$ cat config.mk
export PLATFORM = asap7
export DESIGN_NAME = multi_ch_fir_mac_flat
export DESIGN_NICKNAME = d
export VERILOG_FILES = /design/src/rtl/fir_pkg.sv /design/src/rtl/multi_ch_fir_mac_if.sv /design/src/rtl/fir_mac_lane.sv /design/src/rtl/multi_ch_fir_mac.sv /design/src/flat_wrapper.sv
export SDC_FILE = /design/constraint.sdc
export NUM_CORES = 2
export LEC_CHECK = 0
export ABC_AREA = 1
export BUFFER_PORTS_ARGS = -buffer_cell BUFx2_ASAP7_75t_R
export CORE_UTILIZATION = 50
export CORNER = BC
export CTS_BUF_LIST = BUFx4_ASAP7_75t_R
export CTS_CLUSTER_SIZE = 8
export DETAILED_ROUTE_END_ITERATION = 10
export GPL_ROUTABILITY_DRIVEN = 0
export PLACE_DENSITY_LB_ADDON = 0.08
export SLEW_MARGIN = 10
export SYNTH_ARGS = -nofsm -noshare
export SYNTH_HDL_FRONTEND = slang
export SYNTH_SLANG_ARGS = --single-unit
$ cat constraint.sdc
# times in ps, capacitances in fF
create_clock -name clk -period 550 [get_ports clk]
set_input_delay 27.5 -clock clk [delete_from_list [all_inputs] [get_ports clk]]
set_output_delay 27.5 -clock clk [all_outputs]
set_load 1 [all_outputs]
$ cat src/rtl/fir_pkg.sv
// Shared types, default widths and the saturating output-slice helper for the multi-channel FIR MAC.
// The helper is used by the lanes only when FIR_MAC_SAT_EN is defined.
package fir_pkg;

  typedef enum logic [2:0] {
    IDLE,
    ISSUE,
    ACC,
    FLUSH,
    DONE
  } state_t;

  localparam int unsigned DEF_DATA_W    = 16;
  localparam int unsigned DEF_COEF_W    = 16;
  localparam int unsigned DEF_ACC_W     = 33;
  localparam int unsigned DEF_OUT_SHIFT = 15;
  localparam int unsigned MAX_ACC_W     = 64;

  // acc must arrive sign-extended to MAX_ACC_W; the caller keeps the low data_w bits of the result.
  function automatic logic [MAX_ACC_W-1:0] sat_slice(input logic signed [MAX_ACC_W-1:0] acc,
                                                     input int unsigned out_shift,
                                                     input int unsigned data_w);
    logic signed [MAX_ACC_W-1:0] hi;
    logic signed [MAX_ACC_W-1:0] lim;
    hi  = acc >>> (out_shift + data_w - 1);
    lim = MAX_ACC_W'(1) << (data_w - 1);
    if (hi == '0 || hi == '1) begin
      sat_slice = acc >>> out_shift;
    end else if (acc[MAX_ACC_W-1]) begin
      sat_slice = -lim;
    end else begin
      sat_slice = lim - MAX_ACC_W'(1);
    end
  endfunction

endpackage

$ cat src/rtl/multi_ch_fir_mac_if.sv
// Handshake, tap-address and data bus of the multi-channel FIR MAC.
// slave = the MAC itself, master = controller plus coefficient ROM / sample buffers.
interface multi_ch_fir_mac_if #(
  parameter int unsigned NUM_CH = 2,
  parameter int unsigned DATA_W = 16,
  parameter int unsigned COEF_W = 16,
  parameter int unsigned ADDR_W = 10
);
  logic                       start;
  logic                       busy;
  logic [ADDR_W-1:0]          tap_addr;
  logic [COEF_W-1:0]          coef_in;
  logic [NUM_CH*DATA_W-1:0]   smpl_in;
  logic [NUM_CH*DATA_W-1:0]   filt_out;
  logic                       filt_vld;

  modport master (
    output start, coef_in, smpl_in,
    input  busy, tap_addr, filt_out, filt_vld
  );

  modport slave (
    input  start, coef_in, smpl_in,
    output busy, tap_addr, filt_out, filt_vld
  );
endinterface

$ cat src/rtl/fir_mac_lane.sv
// One signed MAC lane: clearable accumulator plus registered output slice.
// FIR_MAC_SAT_EN selects a saturating slice instead of the wrapping one.
module fir_mac_lane
  import fir_pkg::*;
#(
  parameter int unsigned DATA_W    = DEF_DATA_W,
  parameter int unsigned COEF_W    = DEF_COEF_W,
  parameter int unsigned ACC_W     = DEF_ACC_W,
  parameter int unsigned OUT_SHIFT = DEF_OUT_SHIFT
) (
  input  logic                     clk,
  input  logic                     rst,
  input  logic                     i_clr,
  input  logic                     i_en,
  input  logic                     i_ld,
  input  logic signed [COEF_W-1:0] i_coef,
  input  logic signed [DATA_W-1:0] i_smpl,
  output logic        [DATA_W-1:0] o_out
);
  localparam int unsigned PROD_W = DATA_W + COEF_W;

  logic signed [PROD_W-1:0] w_prod;
  logic signed [ACC_W-1:0]  w_acc_nxt;
  logic signed [ACC_W-1:0]  r_acc;
  logic        [DATA_W-1:0] w_res;
  logic        [DATA_W-1:0] r_out;

  assign w_prod    = PROD_W'(i_coef) * PROD_W'(i_smpl);
  assign w_acc_nxt = r_acc + ACC_W'(w_prod);

  // Output is taken from the sum including the final product, so it lands in the same edge.
`ifdef FIR_MAC_SAT_EN
  assign w_res = DATA_W'(sat_slice(MAX_ACC_W'(w_acc_nxt), OUT_SHIFT, DATA_W));
`else
  assign w_res = w_acc_nxt[OUT_SHIFT +: DATA_W];
`endif

  always_ff @(posedge clk) begin
    if (rst) begin
      r_acc <= '0;
      r_out <= '0;
    end else begin
      if (i_clr) begin
        r_acc <= '0;
      end else if (i_en) begin
        r_acc <= w_acc_nxt;
      end
      if (i_ld) begin
        r_out <= w_res;
      end
    end
  end

  assign o_out = r_out;
endmodule

$ cat src/rtl/multi_ch_fir_mac.sv
// Multi-channel FIR MAC: start/busy/valid controller and tap address counter driving NUM_CH lanes.
// Optional macro FIR_MAC_SAT_EN makes every lane saturate its output.
module multi_ch_fir_mac
  import fir_pkg::*;
#(
  parameter int unsigned NUM_CH    = 2,
  parameter int unsigned NUM_TAPS  = 1021,
  parameter int unsigned DATA_W    = DEF_DATA_W,
  parameter int unsigned COEF_W    = DEF_COEF_W,
  parameter int unsigned ACC_W     = DEF_ACC_W,
  parameter int unsigned OUT_SHIFT = DEF_OUT_SHIFT,
  parameter int unsigned ADDR_W    = (NUM_TAPS > 1) ? $clog2(NUM_TAPS) : 1
) (
  input  logic               clk,
  input  logic               rst,
  multi_ch_fir_mac_if.slave  bus
);
  localparam logic [ADDR_W-1:0] LAST_ADDR = ADDR_W'(NUM_TAPS - 1);

  state_t            r_state;
  logic              r_busy;
  logic              r_vld;
  logic [ADDR_W-1:0] r_addr;
  logic              w_clr;
  logic              w_en;
  logic              w_ld;

  // Data for the address issued last cycle is valid throughout ACC and FLUSH.
  assign w_clr = (r_state == IDLE) && bus.start;
  assign w_en  = (r_state == ACC) || (r_state == FLUSH);
  assign w_ld  = (r_state == FLUSH);

  always_ff @(posedge clk) begin
    if (rst) begin
      r_state <= IDLE;
      r_busy  <= 1'b0;
      r_vld   <= 1'b0;
      r_addr  <= '0;
    end else begin
      r_vld <= 1'b0;
      case (r_state)
        IDLE: begin
          r_addr <= '0;
          if (bus.start) begin
            r_state <= ISSUE;
            r_busy  <= 1'b1;
          end
        end
        ISSUE: begin
          if (NUM_TAPS == 1) begin
            r_state <= FLUSH;
          end else begin
            r_state <= ACC;
            r_addr  <= r_addr + ADDR_W'(1);
          end
        end
        ACC: begin
          if (r_addr == LAST_ADDR) begin
            r_state <= FLUSH;
          end else begin
            r_addr <= r_addr + ADDR_W'(1);
          end
        end
        FLUSH: begin
          r_state <= DONE;
          r_vld   <= 1'b1;
        end
        DONE: begin
          r_state <= IDLE;
          r_busy  <= 1'b0;
          r_addr  <= '0;
        end
        default: begin
          r_state <= IDLE;
          r_busy  <= 1'b0;
          r_addr  <= '0;
        end
      endcase
    end
  end

  for (genvar ch = 0; ch < NUM_CH; ch++) begin : g_lane
    fir_mac_lane #(
      .DATA_W   (DATA_W),
      .COEF_W   (COEF_W),
      .ACC_W    (ACC_W),
      .OUT_SHIFT(OUT_SHIFT)
    ) u_lane (
      .clk   (clk),
      .rst   (rst),
      .i_clr (w_clr),
      .i_en  (w_en),
      .i_ld  (w_ld),
      .i_coef(bus.coef_in),
      .i_smpl(bus.smpl_in[ch*DATA_W +: DATA_W]),
      .o_out (bus.filt_out[ch*DATA_W +: DATA_W])
    );
  end

  assign bus.busy     = r_busy;
  assign bus.filt_vld = r_vld;
  assign bus.tap_addr = r_addr;
endmodule

$ cat src/flat_wrapper.sv
// flat-port wrapper written by rule: the top's interface ports become plain ports
module multi_ch_fir_mac_flat import fir_pkg::*;
#(
  parameter int unsigned NUM_CH    = 2,
  parameter int unsigned NUM_TAPS  = 1021,
  parameter int unsigned DATA_W    = DEF_DATA_W,
  parameter int unsigned COEF_W    = DEF_COEF_W,
  parameter int unsigned ACC_W     = DEF_ACC_W,
  parameter int unsigned OUT_SHIFT = DEF_OUT_SHIFT,
  parameter int unsigned ADDR_W    = (NUM_TAPS > 1) ? $clog2(NUM_TAPS) : 1
)
  (clk, rst, bus_start, bus_coef_in, bus_smpl_in, bus_busy, bus_tap_addr, bus_filt_out, bus_filt_vld);
  multi_ch_fir_mac_if #(.NUM_CH(NUM_CH), .DATA_W(DATA_W), .COEF_W(COEF_W), .ADDR_W(ADDR_W)) bus_i ();
  input  logic clk;
  input  logic rst;
  input wire logic [$bits(bus_i.start)-1:0] bus_start;
  input wire logic [$bits(bus_i.coef_in)-1:0] bus_coef_in;
  input wire logic [$bits(bus_i.smpl_in)-1:0] bus_smpl_in;
  output wire logic [$bits(bus_i.busy)-1:0] bus_busy;
  output wire logic [$bits(bus_i.tap_addr)-1:0] bus_tap_addr;
  output wire logic [$bits(bus_i.filt_out)-1:0] bus_filt_out;
  output wire logic [$bits(bus_i.filt_vld)-1:0] bus_filt_vld;
  assign bus_i.start = bus_start;
  assign bus_i.coef_in = bus_coef_in;
  assign bus_i.smpl_in = bus_smpl_in;
  assign bus_busy = bus_i.busy;
  assign bus_tap_addr = bus_i.tap_addr;
  assign bus_filt_out = bus_i.filt_out;
  assign bus_filt_vld = bus_i.filt_vld;
  multi_ch_fir_mac #(.NUM_CH(NUM_CH), .NUM_TAPS(NUM_TAPS), .DATA_W(DATA_W), .COEF_W(COEF_W), .ACC_W(ACC_W), .OUT_SHIFT(OUT_SHIFT), .ADDR_W(ADDR_W)) u_core (.clk(clk), .rst(rst), .bus(bus_i));
endmodule
==> summary.md <==
| Metric | Value |
|---|---|
| Outcome | complete, no violations |
| Top-area cell type share of the netlist area | 29.5% |
| H-tree levels | 3 |
| Worst Path Required | 593 ps |
| Crit path launch type | input pin |
| CTS Buffer Depth | 2 |
| Post-synth ARST share | 0% |
| Clk Latency, worst-skew pair | 60 ps |
| Num Clock Sinks | 109 |
| Minimum clock period | 519 ps |
| Detailed Route WL | 7.24 mm |
| Final Hold Fails | 0 |
| WL/cell | 1.87 um |
| Final Cycle Share | 94.4% |
| WL M4 | 541 um |
| Row count | 100 |
| Initial DRC count | 361 |
| CP Class | input pin to register |
| Slew of the pin with the lowest slew margin | 281 ps |
| Fin area | 399 um^2 |
| CP Cell Sequence | BUFx2 > AND2x2 > FAx1 > XOR2x2 > XOR2x2 > FAx1 > INVx1 > FAx1 > INVx1 > FAx1 > INVx1 > FAx1 > XOR2x2 > AND2x2 > AND2x2 > AO221x1 > INVx1 > OAI21x1 > BUFx3 > XNOR2x2 > AOI21x1 |
| DRT Pass-1 Iters | 4 |
| DP HPWL | 6.39 mm |
| Total CTS buffers | 9 |
| Post-CTS sizing | 0 |
| DR vias | 24,522 |
| Top Ports | 95 |
| Vias per Instance | 6.33 |
| Hold Path Class | input pin to register |
| Worst-path clk slew | 30 ps |
| Post-synthesis cell type count | 41 |
| CP Capture Type | register |
| Post-synth top area cell | FAx1 |
| Skew final | 6.47 ps |
| Synth area leaders | FAx1 (30%), INVx1 (12%), AND2x2 (11%) |
| # DRC | 0 |
| Placed inst area | 397 um^2 |
| Initial Util | 50.3% |
| Antenna-violating nets left | 0 |
| Core area | 730 um^2 |
| FF+latch count, synth | 109 |
| N_diodes | 0 |
| WHS | 8.63 ps |
| Worst setup margin | 30.7 ps |
| Final setup violation count | 0 |
| Vias in the first global route | 25,229 |
| CP Max Fanout | 18 |
| Port Buffers | 94 |
| Die ar. | 848 um^2 |
| Final Max Tran Viols | 0 |
| Filler cell count in the final layout | 4,262 |
| Max cap viols | 0 |
| Maximum clock rate | 1930 MHz |
| Routed M3 length | 3.80 mm |
| Syn_nets | 3,971 |
| Setup repair after global routing missed its margin | no |
| CTS tree | done |
| First-pass GRT wire length | 12.3 mm |
| Post-synthesis cell area | 368 um^2 |
| Syn avg cell area | 0.109 um^2 |
| CP peak stage delay | 51 ps |
| Slew margin rel. | 12.2% |
| Area growth syn-to-layout | 8.51% |
| Worst EP arrival | 562 ps |
| DIE WIDTH | 29.1 um |
| Prevailing post-synth register cell | DFFHQNx1 |
| Sequential area share after synthesis | 8.64% |
| YS warnings | 1 |
| Syn Inst Count | 3,388 |
| M2 WL | 2.77 mm |
| Pin count of the biggest net entering global routing | 40 |
| Fin nets | 4,199 |
| Global route overflow | 0 |
| Share of cells above drive strength 1 | 32.9% |
| Clk root buf | BUFx4 |
| Dpl ws | -30.8 ps |
| DIE HEIGHT | 29.1 um |
| Most used cell along the critical path | FAx1 |
| GRT Total Usage | 10.9% |
| Slowest cell on crit path | FAx1 |
[cells in the final DEF (no fill, tap or decap), types with 2 or more instances in the layout]
cell      netlist  routed
AND2x2        452     452
OA211x2         5       5
BUFx2         132      96
INVx1         987     986
AOI221x1        6       6
AO21x1        176     176
BUFx3           7     215
AOI211x1        2       2
XOR2x1          4       2
NOR2x1        206     203
AO32x1         12      12
NAND3x1        11      11
XOR2x2        243     245
MAJx2          13      13
FAx1          532     532
DFFHQNx1      109     109
NAND2x1       178     174
NAND2x2         7      11
NOR2x2          2       5
OA21x2         14      14
BUFx6f          1      48
AND3x1         34      34
INVx5           0       3
OAI21x1        37      37
INVx3           1       2
INVx2           1       2
AOI22x1         4       4
AO221x1         8       8
OR2x2          11      11
XNOR2x1         9       9
AOI21x1       120     120
XNOR2x2        53      53
BUFx4           0       9
[area by class of cell]
cell class	instances	area, um^2	share of cell area (%)
Clock buffer	9	0.919	0.230
Clock inverter	6	0.598	0.150
Inverter	989	43.3	10.9
Multi-Input combinational cell	2148	282	70.7
Sequential cell	109	31.8	7.96
Tap cell	251	7.32	1.83
Timing Repair Buffer	359	32.8	8.22
[final timing paths]
path | from | to | slack (ps) | cells after the start
max | bus_smpl_in[20] | u_core.g_lane[1].u_lane.r_acc[22] | 31 | 21
min | bus_start | u_core.bus.busy | 9 | 4
max reg2reg | u_core.g_lane[0].u_lane.r_acc[3] | u_core.g_lane[0].u_lane.o_out[8] | 40 | 21
min reg2reg | u_core.r_state[2] | u_core.r_state[0] | 43 | 1
[logic make-up (layout without fill, tap and decap cells)]
kind of cell | Yosys count | count (layout) | share of synthesized area, %
buf+inv | 1131 | 1363 | 14.7
simple gates | 906 | 906 | 22.0
fa+ha+maj | 545 | 545 | 30.0
compound gates | 388 | 388 | 11.2
xor+xnor | 309 | 309 | 13.5
flops | 109 | 109 | 8.64
[cells in the mapped netlist, types with 2 or more instances]
cell / number
INVx1: 987
OR2x2: 11
AND3x1: 34
DFFHQNx1: 109
NOR2x2: 2
NAND2x1: 178
BUFx2: 132
XOR2x2: 243
AOI221x1: 6
OAI21x1: 37
NAND2x2: 7
AO22x1: 2
AO32x1: 12
XNOR2x1: 9
NAND3x1: 11
BUFx3: 7
AND2x2: 452
OA211x2: 5
NOR2x1: 206
OA21x2: 14
AOI211x1: 2
XNOR2x2: 53
MAJx2: 13
AOI22x1: 4
AO221x1: 8
XOR2x1: 4
FAx1: 532
AOI21x1: 120
AO21x1: 176
[flip-flops by register name (all words and copies together), names as in the netlist]
name,count
u_core.g_lane.u_lane.o_out,32
u_core.g_lane.u_lane.r_acc,62
u_core.bus.tap_addr,10
u_core.bus.busy,1
u_core.r_state,3
u_core.bus.filt_vld,1
[repair_timing]
item                      4_1_cts  5_1_grt
hold buffers                    2        0
setup buffers                   0        0
hold endpoints to repair        1        0
[per-layer routing]
layer	track usage (%)	vias to the layer above	share of wire, %
M2	26.6	14437	38
M5	1.53	0	1.7
M6	0	0	0
M4	1.54	82	7.5
M3	22.9	1065	52
M1	-	8938	-
M7	0	-	0
[stage by stage]
| step | util [%] | instances | setup TNS (ps) |
|---|---|---|---|
| after floorplan | - | 3388 | -70.0 |
| after CTS | 54.6 | 3871 | 0 |
| after global placement | 54.4 | 3854 | -590 |
| final | 54.6 | 3871 | 0 |
| after detailed placement | 54.4 | 3854 | -701 |
| after global routing | 54.6 | 3871 | 0 |
[critical path, delay by kind of cell]
kind | cells | cell delay (ps)
buffers and inverters | 6 | 95
AOI/OAI and AO/OA | 3 | 38
and+or+nand+nor | 3 | 71
xor gates and xnor gates | 4 | 125
adders and majority gates | 5 | 190
Power is not shown: default switching activity piles up to over one toggle a cycle in this logic, so the estimate is an artifact.
